$ cat config.mk
export PLATFORM = asap7
export DESIGN_NAME = cycle_count_display
export DESIGN_NICKNAME = d
export VERILOG_FILES = /design/src/rtl/cycle_count_display.sv
export SDC_FILE = /design/constraint.sdc
export NUM_CORES = 1
export LEC_CHECK = 0
export BUFFER_PORTS_ARGS = -buffer_cell BUFx2_ASAP7_75t_R
export CAP_MARGIN = 20
export CELL_PAD_IN_SITES_DETAIL_PLACEMENT = 2
export CELL_PAD_IN_SITES_GLOBAL_PLACEMENT = 2
export CORE_MARGIN = 1
export CORE_UTILIZATION = 42
export CORNER = TC
export DETAILED_ROUTE_END_ITERATION = 16
export PLACE_DENSITY = 0.85
export SETUP_SLACK_MARGIN = 30.0
export SYNTH_ARGS = -nofsm -noshare
export SYNTH_HDL_FRONTEND = slang
export SYNTH_SLANG_ARGS = --single-unit
export TNS_END_PERCENT = 1
$ cat constraint.sdc
# times in ps, capacitances in fF
create_clock -name clk -period 1080 [get_ports clk]
set_input_delay 162 -clock clk [delete_from_list [all_inputs] [get_ports clk]]
set_output_delay 162 -clock clk [all_outputs]
set_load 3 [all_outputs]
$ cat src/rtl/cycle_count_display.sv
// rtl/cycle_count_display.sv - captures Sobel cycle count, double-dabble to BCD, drives six 7-seg displays.
// Optional leading-zero blanking: define CYCLE_DISPLAY_LZB_EN.
module cycle_count_display #(
  parameter int CNT_W      = 32,
  parameter int BCD_DIGITS = 10
) (
  input  logic             clk,
  input  logic             rst,
  input  logic             done_in,
  input  logic [CNT_W-1:0] total_cycles_in,
  input  logic             page_sel,
  output logic             busy,
  output logic             valid,
  output logic [6:0]       hex0,
  output logic [6:0]       hex1,
  output logic [6:0]       hex2,
  output logic [6:0]       hex3,
  output logic [6:0]       hex4,
  output logic [6:0]       hex5
);

  localparam int BW = 4 * BCD_DIGITS;
  localparam int CW = $clog2(CNT_W);

  typedef enum logic {S_IDLE, S_CONVERT} state_t;

  state_t                r_state, w_state_next;
  logic                  r_done_q;
  logic [CNT_W-1:0]      r_shreg;
  logic [BW-1:0]         r_bcd, r_disp, w_bcd_adj;
  logic [BW+CNT_W-1:0]   w_cat;
  logic [CW-1:0]         r_cnt;
  logic                  r_busy, r_valid;
  logic                  w_start, w_last;
  logic [BCD_DIGITS-1:0] w_blank;
  logic [6:0]            r_hex [6];
  logic [6:0]            w_hex [6];

  function automatic logic [6:0] seg(input logic [3:0] d, input logic blank);
    if (blank) return 7'h7F;
    case (d)
      4'd0:    return 7'h40;
      4'd1:    return 7'h79;
      4'd2:    return 7'h24;
      4'd3:    return 7'h30;
      4'd4:    return 7'h19;
      4'd5:    return 7'h12;
      4'd6:    return 7'h02;
      4'd7:    return 7'h78;
      4'd8:    return 7'h00;
      4'd9:    return 7'h10;
      default: return 7'h7F;
    endcase
  endfunction

  always_ff @(posedge clk or posedge rst) begin
    if (rst) r_state <= S_IDLE;
    else     r_state <= w_state_next;
  end

  always_comb begin
    w_start      = done_in & ~r_done_q;
    w_last       = (r_cnt == CW'(CNT_W - 1));
    w_state_next = r_state;
    case (r_state)
      S_IDLE:    if (w_start) w_state_next = S_CONVERT;
      S_CONVERT: if (w_last)  w_state_next = S_IDLE;
      default:   w_state_next = S_IDLE;
    endcase
  end

  always_comb begin
    w_bcd_adj = r_bcd;
    for (int i = 0; i < BCD_DIGITS; i++) begin
      if (r_bcd[4*i +: 4] >= 4'd5) w_bcd_adj[4*i +: 4] = r_bcd[4*i +: 4] + 4'd3;
    end
    w_cat = {w_bcd_adj, r_shreg} << 1;
  end

  always_ff @(posedge clk or posedge rst) begin
    if (rst) begin
      r_done_q <= 1'b0;
      r_shreg  <= '0;
      r_bcd    <= '0;
      r_disp   <= '0;
      r_cnt    <= '0;
      r_busy   <= 1'b0;
      r_valid  <= 1'b0;
    end else begin
      r_done_q <= done_in;
      case (r_state)
        S_IDLE: begin
          if (w_start) begin
            r_shreg <= total_cycles_in;
            r_bcd   <= '0;
            r_cnt   <= '0;
            r_busy  <= 1'b1;
          end
        end
        S_CONVERT: begin
          r_bcd   <= w_cat[BW+CNT_W-1:CNT_W];
          r_shreg <= w_cat[CNT_W-1:0];
          r_cnt   <= r_cnt + CW'(1);
          if (w_last) begin
            r_disp  <= w_cat[BW+CNT_W-1:CNT_W];
            r_valid <= 1'b1;
            r_busy  <= 1'b0;
          end
        end
        default: ;
      endcase
    end
  end

`ifdef CYCLE_DISPLAY_LZB_EN
  always_comb begin
    logic v_zero_run;
    v_zero_run = 1'b1;
    w_blank    = '0;
    // Scan from the most significant digit; digit 0 is never blanked.
    for (int i = BCD_DIGITS - 1; i >= 0; i--) begin
      v_zero_run = v_zero_run & (r_disp[4*i +: 4] == 4'd0);
      w_blank[i] = v_zero_run && (i != 0);
    end
  end
`else
  always_comb w_blank = '0;
`endif

  always_comb begin
    for (int n = 0; n < 6; n++) begin
      w_hex[n] = 7'h7F;
      if (r_valid) begin
        if (!page_sel)  w_hex[n] = seg(r_disp[4*n +: 4], w_blank[n]);
        else if (n < 4) w_hex[n] = seg(r_disp[4*(n+6) +: 4], w_blank[n+6]);
      end
    end
  end

  always_ff @(posedge clk or posedge rst) begin
    if (rst) begin
      for (int n = 0; n < 6; n++) r_hex[n] <= 7'h7F;
    end else begin
      for (int n = 0; n < 6; n++) r_hex[n] <= w_hex[n];
    end
  end

  assign busy  = r_busy;
  assign valid = r_valid;
  assign hex0  = r_hex[0];
  assign hex1  = r_hex[1];
  assign hex2  = r_hex[2];
  assign hex3  = r_hex[3];
  assign hex4  = r_hex[4];
  assign hex5  = r_hex[5];

endmodule

==> results.tsv, run 1 <==
metric	value	unit
avgViaCountPerCell	7.20	
synth_ff_type	DFFASRHQNx1	
first_iter_violations	280	
stdcell_area	153	µm²
track_usage	8.35	%
clockBufferDepth	2	
insertion_delay	87	ps
syn2layout_area_growth	12.6	%
period_minus_slack	502	ps
routed_wl	2720	µm
syn_avg_cell_area	0.143	µm²
endpoint_kind	flip-flop	
max_freq	1.99	GHz
fillers	2040	
io_pins	80	
intPower	599	µW
post-cts-setup-buffers	0	
die_area	398	µm²
dr_total_vias	9229	
gp_congestion	0.527	
power_frac_clock	15.5	%
core-area	319	µm²
finalCritPeriodShare	46.5	%
fin_tns_setup	0	ps
drc	0	
p_comb_share	45.1	%
wl_m3	1380	µm
multiInputGateArea	62.9	µm²
grt_overflow	0	
cts_resized	0	
p_sw	421	µW
die_y	20.0	µm
synthArstFlopShare	100	%
placed_cell_area	147	µm²
critPathLaunchType	flip-flop	
hold_depth	1	
maxSlewViolCount	0	
h-tree-depth	4	
finalSetupViolations	0	
hpwl	1890	µm
finalHoldViolCount	0	
power_leakage	100	nW
start_util	42.4	%
setup_ws	578	ps
regArea	61.8	µm²
antennaDiodeCount	0	
clkSinkCount	163	
portBuffers	79	
wl_m2	1130	µm
grt_pass1_vias	8815	
worst_r2r_path_depth	5	
die_w	20.0	µm
clkSlewWorstSetupHoldPaths	20	ps
synthTopCellsByArea	DFFASRHQNx1 (46%), AO21x1 (7.8%), NAND2x1 (6.3%), OA211x2 (5.3%), AOI21x1 (4.9%)	
drv_cap	0	
rsz0062_at_grt	no	
cts_buffers	17	
worstHoldPathType	flip-flop to flip-flop	
status	finished, final reports clean	
grt_pass1_wl	4450	µm
drive_above_1_share	26.5	%
detailedPlace.worstSlack	608	ps
synth.distinct_cells	35	
pwr-share-seq	39.4	%
fin_worst_skew	6.68	ps
p_per_area	6680	mW/mm²
cts_tree	done	
wl_per_cell	2.12	µm
cp.required	1158	ps
critical_path_class	flip-flop to flip-flop	
cp_max_fo	59	
cts_root_buffer	BUFx4	
syn_area	136	µm²
yosysSeqAreaShare	45.6	%
finalPower	1.02	mW
sw_frac_of_total	41.2	%
fp-row-count	66	
cts_hold_buffers	0	
grt_start_max_net_pins	81	
syn-instance-count	949	
ir_drop	1.49	mV
antenna_left	0	
slew_headroom	19.1	%
yosys.area.top_type	DFFASRHQNx1	
arrival	580	ps
ys_seq_elements	163	
drt_pass1_iterations	4	
worstMarginPinSlew	259	ps
synth.top_cell.area_share	45.6	%
wl_m4	170	µm
yosysWarnings	1	
num-nets-final	1172	
## sequential cells by signal (all words and copies together) (netlist names), 5 cells and up
signal,flops
r_disp,40
hex3,7
hex5,7
r_bcd,40
hex0,7
hex2,7
hex1,7
hex4,7
r_cnt,5
r_shreg,32
## placed cells by master (no fill, tap or decap), types with 9 or more instances in the layout
master / count
AND2x2: 41
AND3x1: 16
AO21x1: 121
AOI21x1: 57
BUFx10: 17
BUFx2: 79
DFFASRHQNx1: 163
INVx1: 105
NAND2x1: 98
NAND3x1: 14
NOR2x1: 18
OA211x2: 61
OA21x2: 47
OAI21x1: 20
OAI22x1: 32
OR2x2: 15
TIEHIx1: 163
XNOR2x2: 9
## layout make-up
| class | count | area share [%] |
|---|---|---|
| Clock buffer | 19 | 2.46 |
| Multi-Input combinational cell | 598 | 41.2 |
| Clock inverter | 13 | 1.34 |
| Tap cell | 132 | 2.52 |
| Tie cell | 163 | 4.67 |
| Timing Repair Buffer | 85 | 4.12 |
| Sequential cell | 163 | 40.5 |
| Inverter | 108 | 3.14 |
## cell families (layout without fill, tap and decap cells)
group,Yosys count,in the layout,synth area share (%)
compound gates,371,371,30.1
xor+xnor,10,10,1.18
buf+inv,187,225,7.94
flops,163,163,45.6
other cells,1,163,0.0323
simple gates,217,217,15.1
## cell usage after synthesis (all sizes together), types with 2 or more instances
master / count
DFFASRHQN: 163
AO21: 121
INV: 108
NAND2: 98
BUF: 79
OA211: 61
AOI21: 57
OA21: 47
AND2: 44
OAI22: 32
OAI21: 20
NOR2: 18
AND3: 16
OR2: 15
NAND3: 14
XNOR2: 9
AO221: 8
AOI22: 8
AO22: 7
OR3: 6
AO33: 4
AO32: 3
OR4: 3
AND4: 2
## routing by layer
metal / track usage, % / part of all wire (%) / vias up
M1: - / - / 3446
M5: 1.57 / 1.5 / 0
M3: 17.1 / 51 / 340
M6: 0 / 0 / 0
M7: 0 / 0 / -
M4: 1.94 / 6.2 / 48
M2: 20.1 / 42 / 5395
## per-stage QoR
stage               instances  hold WS [ps]  utilization [%]
detailed placement       1249          56.0             45.9
global placement         1249          55.1             45.9
floorplan                1111          54.1                -
CTS                      1281          49.8             47.8
finish                   1281          50.4             47.8
global route             1281          51.9             47.8
## path summary, 6_finish.rpt
path,start,end,slack [ps]
worst max-delay path,r_state$_DFF_PP0_,r_cnt[1]$_DFFE_PP0P_,578
worst min-delay path,r_shreg[3]$_DFFE_PP0P_,r_shreg[4]$_DFFE_PP0P_,50
worst max register to register,r_state$_DFF_PP0_,r_cnt[1]$_DFFE_PP0P_,578
worst min register to register,r_shreg[3]$_DFFE_PP0P_,r_shreg[4]$_DFFE_PP0P_,50
max in group asynchronous,rst,hex1[5]$_DFF_PP1_,757
min in group asynchronous,rst,r_shreg[26]$_DFFE_PP0P_,115
## worst max-delay path, stage by stage (launching register included)
cell	delay, ps
DFFASRHQNx1	102
BUFx3	77
NAND2x1	129
BUFx3	85
AO21x1	37
OAI21x1	12
## power groups by stage
stage | combinational [mW] | clock (mW) | sequential [mW]
floorplan | 0.473 | 0 | 0.337
global placement | 0.453 | 0 | 0.403
detailed placement | 0.461 | 0 | 0.406
CTS | 0.463 | 0.160 | 0.402
global route | 0.485 | 0.166 | 0.410
finish | 0.460 | 0.158 | 0.402
(Power assumes the default switching activity.)
==> run 2: changes to the inputs <==
Clock period 1080 ps to 500 ps, I/O delays scaled along.
==> run 2 against run 1 <==
Sequential share of layout area about the same. Final area decreased by 0.11%. Die area unchanged. Clock-buffer cell count increased by 2. Core utilization decreased by 0.055 points. Cell count increased by 0.47%. Combinational power increased by 120%. Register-to-register slack got worse by 440 ps. Clock skew decreased by 0.46 ps. Via count decreased by 0.80%. Global-route usage decreased by 0.085 points. Routed wire length decreased by 2.6%. Critical path type unchanged. Highest routed layer unchanged.
==> results.tsv, run 2 (synthesized netlist as in run 1, its figures left out) <==
metric	value	unit	change
r2r_slack	138	ps	-440 ps
period_minus_slack	362	ps	-140 ps
crit_start	r_state$_DFF_PP0_		
setup_ws	138	ps	-440 ps
core-area	319	µm²	unchanged
syn2layout_area_growth	12.4	%	
power_leakage	101	nW	+0.83%
routed_wl	2650	µm	-2.6%
finalHoldViolCount	0		unchanged
antenna_left	0		unchanged
cp.required	574	ps	-584 ps
path_depth	4		-1
drt_pass1_iterations	4		unchanged
p_per_area	14400	mW/mm²	+110%
cts_root_buffer	BUFx4		
die_y	20.0	µm	unchanged
path_cells	BUFx3 > NAND2x1 > BUFx3 > OAI22x1		
status	finished, final reports clean		
fp-row-count	66		unchanged
rsz0062_at_grt	no		
grt_pass1_vias	8825		+0.11%
h-tree-depth	4		unchanged
finalCritPeriodShare	72.4	%	+26 points
hpwl	1870	µm	-1.1%
clkSlewWorstSetupHoldPaths	18	ps	-2 ps
grt_start_max_net_pins	81		unchanged
maxSlewViolCount	0		unchanged
ir_drop	3.74	mV	+150%
cp_max_fo	74		+25%
grt_overflow	0		unchanged
portBuffers	79		unchanged
drive_above_1_share	26.8	%	+0.38 points
cts_tree	done		
detailedPlace.worstSlack	140	ps	-468 ps
cts_hold_buffers	1		+1
arrival	436	ps	-144 ps
max_stage_delay	91	ps	-38 ps
fillers	2034		-0.29%
finalSetupViolations	0		unchanged
r2r_start	r_state$_DFF_PP0_		
die_w	20.0	µm	unchanged
worst-path-buf-inv	2		unchanged
worstMarginPinSlew	231	ps	-27.4 ps
critPathLaunchType	flip-flop		
worstHoldPathType	input port to flip-flop		
cp_slowest_cell	BUFx3		
fin_tns_setup	0	ps	unchanged
gp_congestion	0.526		-0.23%
slew_headroom	27.7	%	+8.6 points
num-nets-final	1179		+0.60%
cp-endpoint	r_bcd[25]$_DFFE_PP0P_		
dr_total_vias	9155		-0.80%
r2r-end	r_bcd[25]$_DFFE_PP0P_		
antennaDiodeCount	0		unchanged
fin_worst_skew	6.22	ps	-0.462 ps
endpoint_kind	flip-flop		
wl_per_cell	2.06	µm	-3.1%
crit_family	buffers and inverters		
first_iter_violations	250		-11%
die_area	398	µm²	unchanged
crit_top_cell	BUFx3		
drv_cap	0		unchanged
track_usage	8.27	%	-0.085 points
clkSinkCount	163		unchanged
max_freq	2.76	GHz	+39%
cts_resized	0		unchanged
avgViaCountPerCell	7.11		-1.3%
cts_buffers	17		unchanged
worst_r2r_path_depth	4		-1
clockBufferDepth	2		unchanged
critical_path_class	flip-flop to flip-flop		
post-cts-setup-buffers	0		unchanged
grt_pass1_wl	4420	µm	-0.79%
start_util	42.4	%	unchanged
io_pins	80		unchanged
final_cell_mix	DFFASRHQNx1 (163), TIEHIx1 (163), AO21x1 (121)		
drc	0		unchanged
top_regs	r_bcd: 40 flops, r_disp: 40 flops, r_shreg: 32 flops		
insertion_delay	86	ps	about the same
## run 2: cell type report
type	instances	area (µm²)	share of cell area [%]
Multi-Input combinational cell	598	62.9	41.3
Sequential cell	163	61.8	40.5
Tie cell	163	7.13	4.68
Timing Repair Buffer	92	6.94	4.55
Inverter	108	4.81	3.16
Clock buffer	21	4.05	2.66
Tap cell	132	3.85	2.53
Clock inverter	10	0.889	0.584
## run 2: how the worst min path moves through the flow
stage                         endpoint  slack [ps]  cells past startpoint                     from
5_1_grt         r_shreg[0]$_DFFE_PP0P_           2                      3       total_cycles_in[0]
2_1_floorplan  r_shreg[10]$_DFFE_PP0P_          54                      1   r_shreg[9]$_DFFE_PP0P_
6_report        r_shreg[0]$_DFFE_PP0P_           7                      3       total_cycles_in[0]
4_1_cts         r_shreg[0]$_DFFE_PP0P_           3                      3       total_cycles_in[0]
3_3_place_gp   r_shreg[24]$_DFFE_PP0P_          55                      1  r_shreg[23]$_DFFE_PP0P_
3_5_place_dp    r_shreg[9]$_DFFE_PP0P_          55                      1   r_shreg[8]$_DFFE_PP0P_
## run 2: per-stage QoR
stage | hold slack, ps | util, % | power, mW | cell area [µm²] | instances
3_3_place_gp | 55.5 | 46.1 | 1.85 | 147 | 1255
6_report | 6.64 | 47.7 | 2.19 | 152 | 1287
4_1_cts | 3.36 | 47.7 | 2.20 | 152 | 1287
3_5_place_dp | 55.4 | 46.1 | 1.87 | 147 | 1255
5_1_grt | 1.79 | 47.7 | 2.28 | 152 | 1287
2_1_floorplan | 54.1 | - | 1.75 | 143 | 1111
## run 2: power breakdown
group	switching, mW	total, mW	internal, mW
Combinational	0.487	0.999	0.511
Sequential	0.249	0.861	0.612
Clock	0.154	0.330	0.176
Total	0.890	2.19	1.30
## run 2: per-layer routing
metal	vias to the layer above	routed length (µm)	global-route usage (%)
M7	-	0	0
M6	0	0	0
M5	0	44	1.67
M4	47	144	1.97
M3	323	1350	16.9
M2	5326	1110	19.8
M1	3459	-	-
## run 2: worst reg2reg max path, stage delays in order, from the launching register on
cell and delay [ps]:
DFFASRHQNx1 63, BUFx3 91, NAND2x1 66, BUFx3 86
OAI22x1 43
==> run 3: changes to the inputs <==
Clock period 500 ps to 360 ps, I/O delays scaled along.
==> run 3 against run 2 <==
Via count increased by 0.43%. Hold slack got worse by 0.39 ps. Non-clock buffer count is 10 higher. Core utilization rose by 0.62 points. Power grew 40%. Register-to-register slack got worse by 110 ps. First-iteration DRC count decreased by 4.0%. Critical endpoint is now r_bcd[11]$_DFFE_PP0P_. Cell count is 0.85% higher.
==> results.tsv, run 3 (synthesized netlist as in run 1, its figures left out) <==
metric	value	unit	change
status	finished, final reports clean		
start_util	42.4	%	unchanged
grt-busiest-layer	M2		
worstMarginPinSlew	176	ps	-55.1 ps
rsz0062_at_grt	no		
stdcell_area	154	µm²	+1.3%
fin_worst_skew	6.71	ps	+0.494 ps
period_minus_slack	328	ps	-33.5 ps
die_w	20.0	µm	unchanged
placed_cell_area	148	µm²	+0.57%
clkSinkCount	163		unchanged
finalSetupViolations	0		unchanged
pwr-share-seq	38.9	%	-0.4 points
worstHoldPathType	input port to flip-flop		
p_sw	1.25	mW	+40%
num-nets-final	1189		+0.85%
path_cells	BUFx6f > NAND2x1 > BUFx3 > OAI22x1		
fillers	2101		+3.3%
maxSlewViolCount	0		unchanged
fp-row-count	66		unchanged
portBuffers	79		unchanged
first_iter_violations	240		-4.0%
antenna_left	0		unchanged
cp_slowest_cell	NAND2x1		
dr_total_vias	9194		+0.43%
die_y	20.0	µm	unchanged
routed_wl	2700	µm	+1.8%
die_area	398	µm²	unchanged
p_per_area	19900	mW/mm²	+38%
endpoint_kind	flip-flop		
finalHoldViolCount	0		unchanged
arrival	404	ps	-32 ps
grt_pass1_vias	8729		-1.1%
fin_tns_setup	0	ps	unchanged
top_regs	r_bcd: 40 flops, r_disp: 40 flops, r_shreg: 32 flops		
io_pins	80		unchanged
power_leakage	104	nW	+2.7%
grtUsagem4	1.94	%	-0.029 points
drt_pass1_iterations	4		unchanged
syn2layout_area_growth	13.9	%	
drive_above_1_share	27.5	%	+0.69 points
cp_max_fo	74		unchanged
max_freq	3.05	GHz	+10%
cts_hold_buffers	4		+3
power_frac_clock	15.8	%	+0.7 points
gr-usage-m2	20.7	%	+0.95 points
post-cts-setup-buffers	0		unchanged
clockBufferDepth	2		unchanged
m3_usage	16.3	%	-0.55 points
gp_congestion	0.530		+0.86%
insertion_delay	88	ps	+2 ps
sw_frac_of_total	40.7	%	+0.057 points
final_cell_mix	DFFASRHQNx1 (163), TIEHIx1 (163), AO21x1 (121)		
clkSlewWorstSetupHoldPaths	21	ps	+3 ps
finalCritPeriodShare	91.2	%	+19 points
max_stage_delay	67	ps	-24 ps
track_usage	8.33	%	+0.062 points
p_comb_share	45.3	%	-0.3 points
hpwl	1920	µm	+2.8%
drc	0		unchanged
critical_path_class	flip-flop to flip-flop		
ir_drop	4.97	mV	+33%
cts_buffers	17		unchanged
grt_overflow	0		unchanged
h-tree-depth	4		unchanged
intPower	1.82	mW	+40%
grt_start_max_net_pins	75		-7.4%
wl_per_cell	2.08	µm	+0.99%
drv_cap	0		unchanged
avgViaCountPerCell	7.08		-0.43%
cp.required	435	ps	-139 ps
grt_pass1_wl	4420	µm	about the same
slew_headroom	44.9	%	+17 points
antennaDiodeCount	0		unchanged
critPathLaunchType	flip-flop		
cts_resized	0		unchanged
core-area	319	µm²	unchanged
cts_root_buffer	BUFx4		
cts_tree	done		
[run 3: cell count changes in the layout (fill, tap and decap cells not counted)]
cell | previous run | this run
INVx4 | 3 | 1
BUFx8 | 0 | 1
BUFx3 | 11 | 9
CKINVDCx6p67 | 0 | 1
INVx5 | 2 | 4
CKINVDCx5p33 | 0 | 1
INVx3 | 4 | 1
BUFx2 | 81 | 86
INVx6 | 2 | 3
BUFx6f | 1 | 8
[run 3: power by group through the flow]
stage          clock network (mW)  registers, mW  logic, mW
6_report                    0.485           1.20       1.39
5_1_grt                     0.507           1.22       1.47
4_1_cts                     0.491           1.20       1.40
3_5_place_dp                    0           1.21       1.40
3_3_place_gp                    0           1.20       1.37
2_1_floorplan                   0           1.01       1.42
[run 3: metrics by stage]
stage	worst slack (ps)	hold slack, ps	total power [mW]	std cells	utilization (%)
after global routing	53.9	0.963	3.20	1298	48.3
after global placement	75.8	56.2	2.58	1260	46.4
after floorplan	73.8	43.6	2.43	1111	-
final	31.6	6.25	3.07	1298	48.3
after CTS	63.9	0.634	3.09	1296	48.3
after detailed placement	66.3	55.5	2.60	1260	46.4
[run 3: critical path: cells and delay by family (launching register included)]
kind,cells,cell delay [ps]
flops,1,66
simple gates,1,67
compound gates,1,24
buf+inv,2,110
[run 3: worst paths after layout]
path                                           end  cells after the start  slack (ps)                   start
hold / removal             r_shreg[11]$_DFFE_PP0P_                      4           6     total_cycles_in[11]
min in group asynchronous    r_bcd[21]$_DFFE_PP0P_                      3          21                     rst
max in group asynchronous   r_disp[33]$_DFFE_PP0P_                      4         238                     rst
hold reg to reg             r_shreg[5]$_DFFE_PP0P_                      1          51  r_shreg[4]$_DFFE_PP0P_
setup reg to reg             r_bcd[11]$_DFFE_PP0P_                      4          32       r_state$_DFF_PP0_
setup / recovery             r_bcd[11]$_DFFE_PP0P_                      4          32       r_state$_DFF_PP0_
[run 3: final cells by class]
| type | instances | area [µm²] | area share, % |
|---|---|---|---|
| Multi-Input combinational cell | 598 | 62.9 | 40.8 |
| Sequential cell | 163 | 61.8 | 40.0 |
| Timing Repair Buffer | 102 | 8.15 | 5.28 |
| Tie cell | 163 | 7.13 | 4.62 |
| Inverter | 108 | 4.81 | 3.12 |
| Clock buffer | 22 | 4.23 | 2.74 |
| Tap cell | 132 | 3.85 | 2.49 |
| Clock inverter | 10 | 1.49 | 0.963 |
[run 3: layer usage]
metal,share of wire (%),wire length (µm)
M2,43,1160
M6,0,0
M7,0,0
M5,1.6,43
M3,49,1330
M4,6.2,168
